<file path="src/rtl/qspi_flash_reader.sv">
// qspi_flash_reader: issues a Quad Output Fast Read (0x6B) and streams the returned
// bytes over a valid/ready interface. When the sink is slow, the flash clock stalls.
// Ports:
//   clk_in_clk, reset_reset_n  clock, synchronous active-low reset
//   start, addr, len           request (sampled in IDLE), 24-bit address, byte count
//   busy, done                 transfer in progress, one-cycle completion pulse
//   rd_data, rd_valid, rd_ready  byte stream (valid/ready)
//   qspi_dclk, qspi_ncs        flash clock (mode 0) and chip select
//   qspi_data_o/_oe/_i         quad data pad drive, enable and sample
// DUMMY_CYCLES must be at least 1 and CLK_DIV at least 1.
module qspi_flash_reader #(
    parameter int unsigned CLK_DIV      = 2,
    parameter int unsigned DUMMY_CYCLES = 8,
    parameter int unsigned LEN_W        = 16
) (
    input  logic             clk_in_clk,
    input  logic             reset_reset_n,
    input  logic             start,
    input  logic [23:0]      addr,
    input  logic [LEN_W-1:0] len,
    output logic             busy,
    output logic             done,
    output logic [7:0]       rd_data,
    output logic             rd_valid,
    input  logic             rd_ready,
    output logic             qspi_dclk,
    output logic             qspi_ncs,
    output logic [3:0]       qspi_data_o,
    output logic [3:0]       qspi_data_oe,
    input  logic [3:0]       qspi_data_i
);

    localparam int unsigned CNT_W  = 16;
    localparam int unsigned DIV_W  = 16;
    localparam logic [7:0]  CMD_OP = 8'h6B;

    typedef enum logic [2:0] {S_IDLE, S_CMD, S_ADDR, S_DUMMY, S_DATA, S_FINISH} state_t;

    state_t             state_q, state_d;
    logic [DIV_W-1:0]   div_q, div_d;
    logic [CNT_W-1:0]   cnt_q, cnt_d;
    logic [30:0]        sr_q, sr_d;
    logic [LEN_W-1:0]   rem_q, rem_d;
    logic [7:0]         cap_q, cap_d;
    logic [7:0]         rd_data_q, rd_data_d;
    logic               rd_valid_q, rd_valid_d;
    logic               busy_q, busy_d;
    logic               done_q, done_d;
    logic               dclk_q, dclk_d;
    logic               ncs_q, ncs_d;
    logic [3:0]         dout_q, dout_d;
    logic [3:0]         oe_q, oe_d;

    logic active_c, stall_c, run_c, tick_c, rise_c, fall_c, hs_c, finish_go_c;

    assign busy         = busy_q;
    assign done         = done_q;
    assign rd_data      = rd_data_q;
    assign rd_valid     = rd_valid_q;
    assign qspi_dclk    = dclk_q;
    assign qspi_ncs     = ncs_q;
    assign qspi_data_o  = dout_q;
    assign qspi_data_oe = oe_q;

    // A new byte may only begin once the previous one has left the holding register,
    // so the stall is taken with dclk low at the start of a byte.
    assign active_c    = (state_q == S_CMD) || (state_q == S_ADDR) ||
                         (state_q == S_DUMMY) || (state_q == S_DATA);
    assign hs_c        = rd_valid_q && rd_ready;
    assign stall_c     = (state_q == S_DATA) && !dclk_q && (cnt_q == '0) &&
                         rd_valid_q && !rd_ready;
    assign run_c       = active_c && !stall_c;
    assign tick_c      = run_c && (div_q == DIV_W'(CLK_DIV - 1));
    assign rise_c      = tick_c && !dclk_q;
    assign fall_c      = tick_c && dclk_q;
    assign finish_go_c = (state_q == S_FINISH) && (cnt_q >= CNT_W'(2 * CLK_DIV - 1)) &&
                         !rd_valid_q;

    // State and datapath registers.
    always_ff @(posedge clk_in_clk) begin
        if (!reset_reset_n) begin
            state_q    <= S_IDLE;
            div_q      <= '0;
            cnt_q      <= '0;
            sr_q       <= '0;
            rem_q      <= '0;
            cap_q      <= '0;
            rd_data_q  <= '0;
            rd_valid_q <= 1'b0;
            busy_q     <= 1'b0;
            done_q     <= 1'b0;
            dclk_q     <= 1'b0;
            ncs_q      <= 1'b1;
            dout_q     <= '0;
            oe_q       <= '0;
        end else begin
            state_q    <= state_d;
            div_q      <= div_d;
            cnt_q      <= cnt_d;
            sr_q       <= sr_d;
            rem_q      <= rem_d;
            cap_q      <= cap_d;
            rd_data_q  <= rd_data_d;
            rd_valid_q <= rd_valid_d;
            busy_q     <= busy_d;
            done_q     <= done_d;
            dclk_q     <= dclk_d;
            ncs_q      <= ncs_d;
            dout_q     <= dout_d;
            oe_q       <= oe_d;
        end
    end

    // Next-state logic.
    always_comb begin
        state_d = state_q;
        case (state_q)
            S_IDLE:   if (start && (len != '0)) state_d = S_CMD;
            S_CMD:    if (fall_c && (cnt_q == CNT_W'(7))) state_d = S_ADDR;
            S_ADDR:   if (fall_c && (cnt_q == CNT_W'(23))) state_d = S_DUMMY;
            S_DUMMY:  if (fall_c && (cnt_q == CNT_W'(DUMMY_CYCLES - 1))) state_d = S_DATA;
            S_DATA:   if (fall_c && (cnt_q == CNT_W'(2)) && (rem_q == LEN_W'(1)))
                          state_d = S_FINISH;
            S_FINISH: if (finish_go_c) state_d = S_IDLE;
            default:  state_d = S_IDLE;
        endcase
    end

    // Output and datapath next values.
    always_comb begin
        div_d      = div_q;
        cnt_d      = cnt_q;
        sr_d       = sr_q;
        rem_d      = rem_q;
        cap_d      = cap_q;
        rd_data_d  = rd_data_q;
        rd_valid_d = rd_valid_q;
        busy_d     = busy_q;
        done_d     = 1'b0;
        dclk_d     = dclk_q;
        ncs_d      = ncs_q;
        dout_d     = dout_q;
        oe_d       = oe_q;

        if (hs_c) rd_valid_d = 1'b0;
        if (tick_c) dclk_d = ~dclk_q;

        // Divider is frozen while stalled and cleared whenever the bus is idle.
        if (!active_c) div_d = '0;
        else if (run_c) div_d = tick_c ? '0 : div_q + DIV_W'(1);

        case (state_q)
            S_IDLE: begin
                if (start) begin
                    if (len != '0) begin
                        sr_d   = {CMD_OP[6:0], addr};
                        rem_d  = len;
                        busy_d = 1'b1;
                        ncs_d  = 1'b0;
                        dout_d = {3'b000, CMD_OP[7]};
                        oe_d   = 4'b0001;
                        cnt_d  = '0;
                    end else begin
                        done_d = 1'b1;
                    end
                end
            end
            S_CMD, S_ADDR: begin
                // Command then address leave one bit per falling tick on IO0.
                if (fall_c) begin
                    sr_d   = {sr_q[29:0], 1'b0};
                    dout_d = {3'b000, sr_q[30]};
                    cnt_d  = (state_d != state_q) ? '0 : cnt_q + CNT_W'(1);
                    if (state_d == S_DUMMY) begin
                        dout_d = '0;
                        oe_d   = '0;
                    end
                end
            end
            S_DUMMY: begin
                if (fall_c) cnt_d = (state_d != state_q) ? '0 : cnt_q + CNT_W'(1);
            end
            S_DATA: begin
                // cnt: 0 = before high nibble, 1 = before low nibble, 2 = byte complete.
                if (rise_c) begin
                    if (cnt_q == '0) cap_d[7:4] = qspi_data_i;
                    else             cap_d[3:0] = qspi_data_i;
                    cnt_d = cnt_q + CNT_W'(1);
                end
                if (fall_c && (cnt_q == CNT_W'(2))) begin
                    rd_data_d  = cap_q;
                    rd_valid_d = 1'b1;
                    rem_d      = rem_q - LEN_W'(1);
                    cnt_d      = '0;
                    if (state_d == S_FINISH) ncs_d = 1'b1;
                end
            end
            S_FINISH: begin
                // cnt measures ncs-high time before done may pulse.
                if (cnt_q < CNT_W'(2 * CLK_DIV - 1)) cnt_d = cnt_q + CNT_W'(1);
                if (finish_go_c) begin
                    done_d = 1'b1;
                    busy_d = 1'b0;
                    cnt_d  = '0;
                end
            end
            default: ;
        endcase
    end

endmodule

</file>
<file path="config.mk">
export PLATFORM = ihp-sg13g2
export DESIGN_NAME = qspi_flash_reader
export DESIGN_NICKNAME = d
export VERILOG_FILES = /design/src/rtl/qspi_flash_reader.sv
export SDC_FILE = /design/constraint.sdc
export NUM_CORES = 1
export LEC_CHECK = 0
export ABC_CLOCK_PERIOD_IN_PS = 1900
export BUFFER_PORTS_ARGS = -buffer_cell sg13g2_buf_2
export CAP_MARGIN = 20
export CORE_ASPECT_RATIO = 1.2
export CORE_UTILIZATION = 55
export CTS_BUF_LIST = sg13g2_buf_4
export CTS_CLUSTER_DIAMETER = 60
export CTS_CLUSTER_SIZE = 8
export DETAILED_ROUTE_END_ITERATION = 10
export GPL_TIMING_DRIVEN = 0
export HOLD_SLACK_MARGIN = 0.08
export PLACE_DENSITY = 0.8
export SYNTH_ARGS = -nofsm -noshare
export SYNTH_HDL_FRONTEND = slang
export SYNTH_SLANG_ARGS = --single-unit
export TNS_END_PERCENT = 10
</file>
<file path="constraint.sdc">
create_clock -name clk_in_clk -period 1.9 [get_ports clk_in_clk]
set_clock_uncertainty 0.05 [all_clocks]
set_input_delay 0.095 -clock clk_in_clk [delete_from_list [all_inputs] [get_ports clk_in_clk]]
set_output_delay 0.095 -clock clk_in_clk [all_outputs]
set_load 0.05 [all_outputs]
</file>
==> reports/qor.csv <==
stage;metric;value;unit
timing;crit share post-route;0.955;
die;Row Count;40;
yosys;Mapped Area;0.0107;sq mm
yosys;Mapped Avg Cell Area;16.7;sq um
timing;Hold Fails Final Rpt;0;
critical_path;crit path launch type;flop;
global_routing;antenna violations before repair;0;
global_routing;largest net degree at the start of global routing;17;
die;core area;0.0192;sq mm
clock_network;Clk Latency, worst-skew pair;300;ps
global_routing;vias in the first global route;5382;
yosys;mux cell area share after synthesis;0.0813;
clock_network;Reg clk slew, reported paths;50;ps
timing;pins over their fanout limit;1;
yosys;sequential share of the synthesized area;0.480;
die;Die ar.;0.0305;sq mm
die;number of tapcells;0;
hold_path;Hold Path Origin;len[14];
power_and_ir_drop;Power Dens Cells;322;mW/mm^2
detailed_routing;drt initial violations;554;
yosys;Unique masters post-synth;34;
hold_path;hold-critical path depth;4;
timing;slew at the pin closest to its max-slew limit;244;ps
flow_run;max_cap viols;0;
global_routing;Congestion Overflow GR;0;
detailed_routing;DRT Metal2 WL;11.5;mm
global_routing;first-pass GRT wire length;33.7;mm
detailed_routing;routed length on Metal4;1.54;mm
timing;max-slew violations;0;
place;number of port buffers;61;
detailed_routing;drt via density;5.81;
clock_network;Root Driver;buf_4;
critical_path;Max FO, Critical Path;8;
hold_path;hold crit path type;primary input to flop;
yosys;top post-synthesis cells by area;dfrbpq_1 (48%), mux2_1 (8.1%), nor2_1 (4.9%), nor3_1 (3.9%), a21oi_1 (3.4%);
timing;minimum clock period;1810;ps
place;post-DP HPWL;15.4;mm
layout;most common cell after layout, fill and taps aside;tiehi;
detailed_routing;drt first pass iters;4;
layout;nets@finish;977;
clock_network;H-tree depth;4;
die;die width;162;um
clock_network;CTS buffer count;17;
layout;design area;0.0137;sq mm
detailed_routing;drt drc;0;
power_and_ir_drop;VDD IR max;8260;uV
layout;Synth-to-Final Area Change;28.2;%
detailed_routing;drt wl/cell;22.3;um
power_and_ir_drop;Leak;431;nW
outcome;failing checks;max-fanout violations;
clock_network;CTS sink cnt;105;
detailed_routing;wire length on Metal3;7.74;mm
critical_path;CP Capture Type;flop;
yosys;Yosys top cell by area;dfrbpq_1;
yosys;Yosys warnings;1;
clock_network;TritonCTS clock tree;done;
layout;share of layout cells above drive strength 1;0.161;
timing;Slew headroom;0.903;
place;GP Congestion;0.476;
yosys;FF+latch count, synth;105;
critical_path;slowest cell on the critical path;dfrbpq_2;
yosys;Syn Inst Count;641;
timing;final setup vio count;0;
place;worst slack, placed;-391;ps
yosys;Compound-Gate Fraction of Synth Area;0.0886;
yosys;xor/xnor share of the synthesized area;0.0406;
timing;Setup TNS;0;ps
critical_path;Register-to-Register Path Depth;13;
yosys;largest family of logic cells by synthesized area;simple AND/OR/NAND/NOR gates;
timing;final worst slack;85.0;ps
global_routing;gr usage total;0.0929;
critical_path;Worst R2R Start;cnt_q[5];
layout;Antenna Cells;0;
layout;fillcell total;861;
detailed_routing;total wire length;20.8;mm
critical_path;Crit Path Class;flop to flop;
yosys;simple-gate share of the synthesized area;0.248;
yosys;Synth top area share;0.480;
die;io pins;69;
die;Starting Density;0.559;
critical_path;critical path's most frequent cell;buf_2;
place;DP Area;0.0123;sq mm
timing;Max Freq;551;MHz
critical_path;Critical Path AT;1950;ps
critical_path;Req. time, crit path;2040;ps
detailed_routing;antenna-violating nets left;0;
critical_path;CP cell instances;nor4_2 > and3_1 > buf_2 > buf_2 > buf_2 > and4_1 > a221oi_1 > nand3b_1 > o21ai_1 > buf_4 > buf_16 > buf_16 > nor2_2;
outcome;outcome;finished, violations left;
detailed_routing;via count;5424;
layout;most frequent cells in the layout;tiehi (105), dfrbpq_1 (100), buf_2 (88);
clock_network;Clock Tree Buf Depth;2;
die;DIE HEIGHT;188;um
critical_path;max incr delay on CP;220;ps
critical_path;CP Launch Point;cnt_q[5];
==> critical path: cells and delay by family (launching register included) <==
kind | cells | cell delay, ps
flops | 1 | 220
buf+inv | 6 | 620
compound gates | 2 | 200
simple gates | 5 | 630
==> Yosys cell counts, drive strengths merged <==
master,n
and3,8
a22oi,17
nor2,83
and2,30
a221oi,7
nand2,30
or3,4
mux2,48
tielo,1
dfrbpq,105
a21o,8
or4,1
inv,9
or2,2
nor4,17
tiehi,1
nand4,15
nor2b,6
buf,62
and4,6
nand3b,5
nand3,28
a21oi,40
o21ai,22
xnor2,7
nor3,46
xor2,23
nand2b,10
==> sequential cells by signal, summed over array words and instances (netlist names), 3 cells and up <==
| name | count |
|---|---|
| sr_q | 31 |
| cnt_q | 16 |
| div_q | 16 |
| rem_q | 16 |
| cap_q | 8 |
| rd_data | 8 |
| state_q | 3 |
==> final cells by class <==
| cell class | count | area, sq um | area share |
|---|---|---|---|
| multi-input combinational | 463 | 4990 | 0.363 |
| clock buffer | 17 | 247 | 0.0179 |
| buffer | 60 | 590 | 0.0429 |
| timing repair buffer | 162 | 1880 | 0.137 |
| sequential | 105 | 5150 | 0.375 |
| clock inverter | 7 | 38.1 | 0.00277 |
| tie | 111 | 806 | 0.0586 |
| inverter | 9 | 49.0 | 0.00356 |
==> repair_timing <==
item	in CTS	in global routing
setup buffers	11	9
pin swaps	9	12
hold buffers	46	0
endpoints found under the setup margin	56	68
endpoints found under the hold margin	50	0
resized for setup	22	30
==> report_power, final <==
| group | internal, mW | total [mW] | switching (mW) |
|---|---|---|---|
| clock | 0.339 | 0.815 | 0.477 |
| combinational | 0.245 | 0.499 | 0.254 |
| sequential | 3.08 | 3.11 | 0.0332 |
==> layer usage <==
layer / part of all wire / track usage / up-vias
Metal2: 0.55 / 0.254 / 2376
Metal4: 0.074 / 0.00695 / 0
Metal1: - / - / 2788
Metal5: 0 / 0 / -
Metal3: 0.37 / 0.125 / 260
==> worst paths after layout <==
kind	endpoint	slack, ps
hold reg to reg	sr_q[28]	260
setup reg to reg	cnt_q[15]	90
hold / removal	rem_q[14]	120
setup / recovery	cnt_q[15]	90
==> logic make-up after synthesis <==
family,count (synthesis)
and+or+nand+nor,291
DFF,105
AOI/OAI and AO/OA,94
buffers and inverters,71
muxes,48
xor gates and xnor gates,30
other,2
==> stage by stage <==
step	utilization	hold slack (ps)	total power, mW	std cells
2_1_floorplan	-	151	3.43	750
3_3_place_gp	0.630	225	3.52	811
3_5_place_dp	0.643	229	3.55	846
4_1_cts	0.705	99.1	4.42	927
5_1_grt	0.718	99.8	4.57	934
6_report	0.718	121	4.42	934
(Power assumes the default switching activity.)
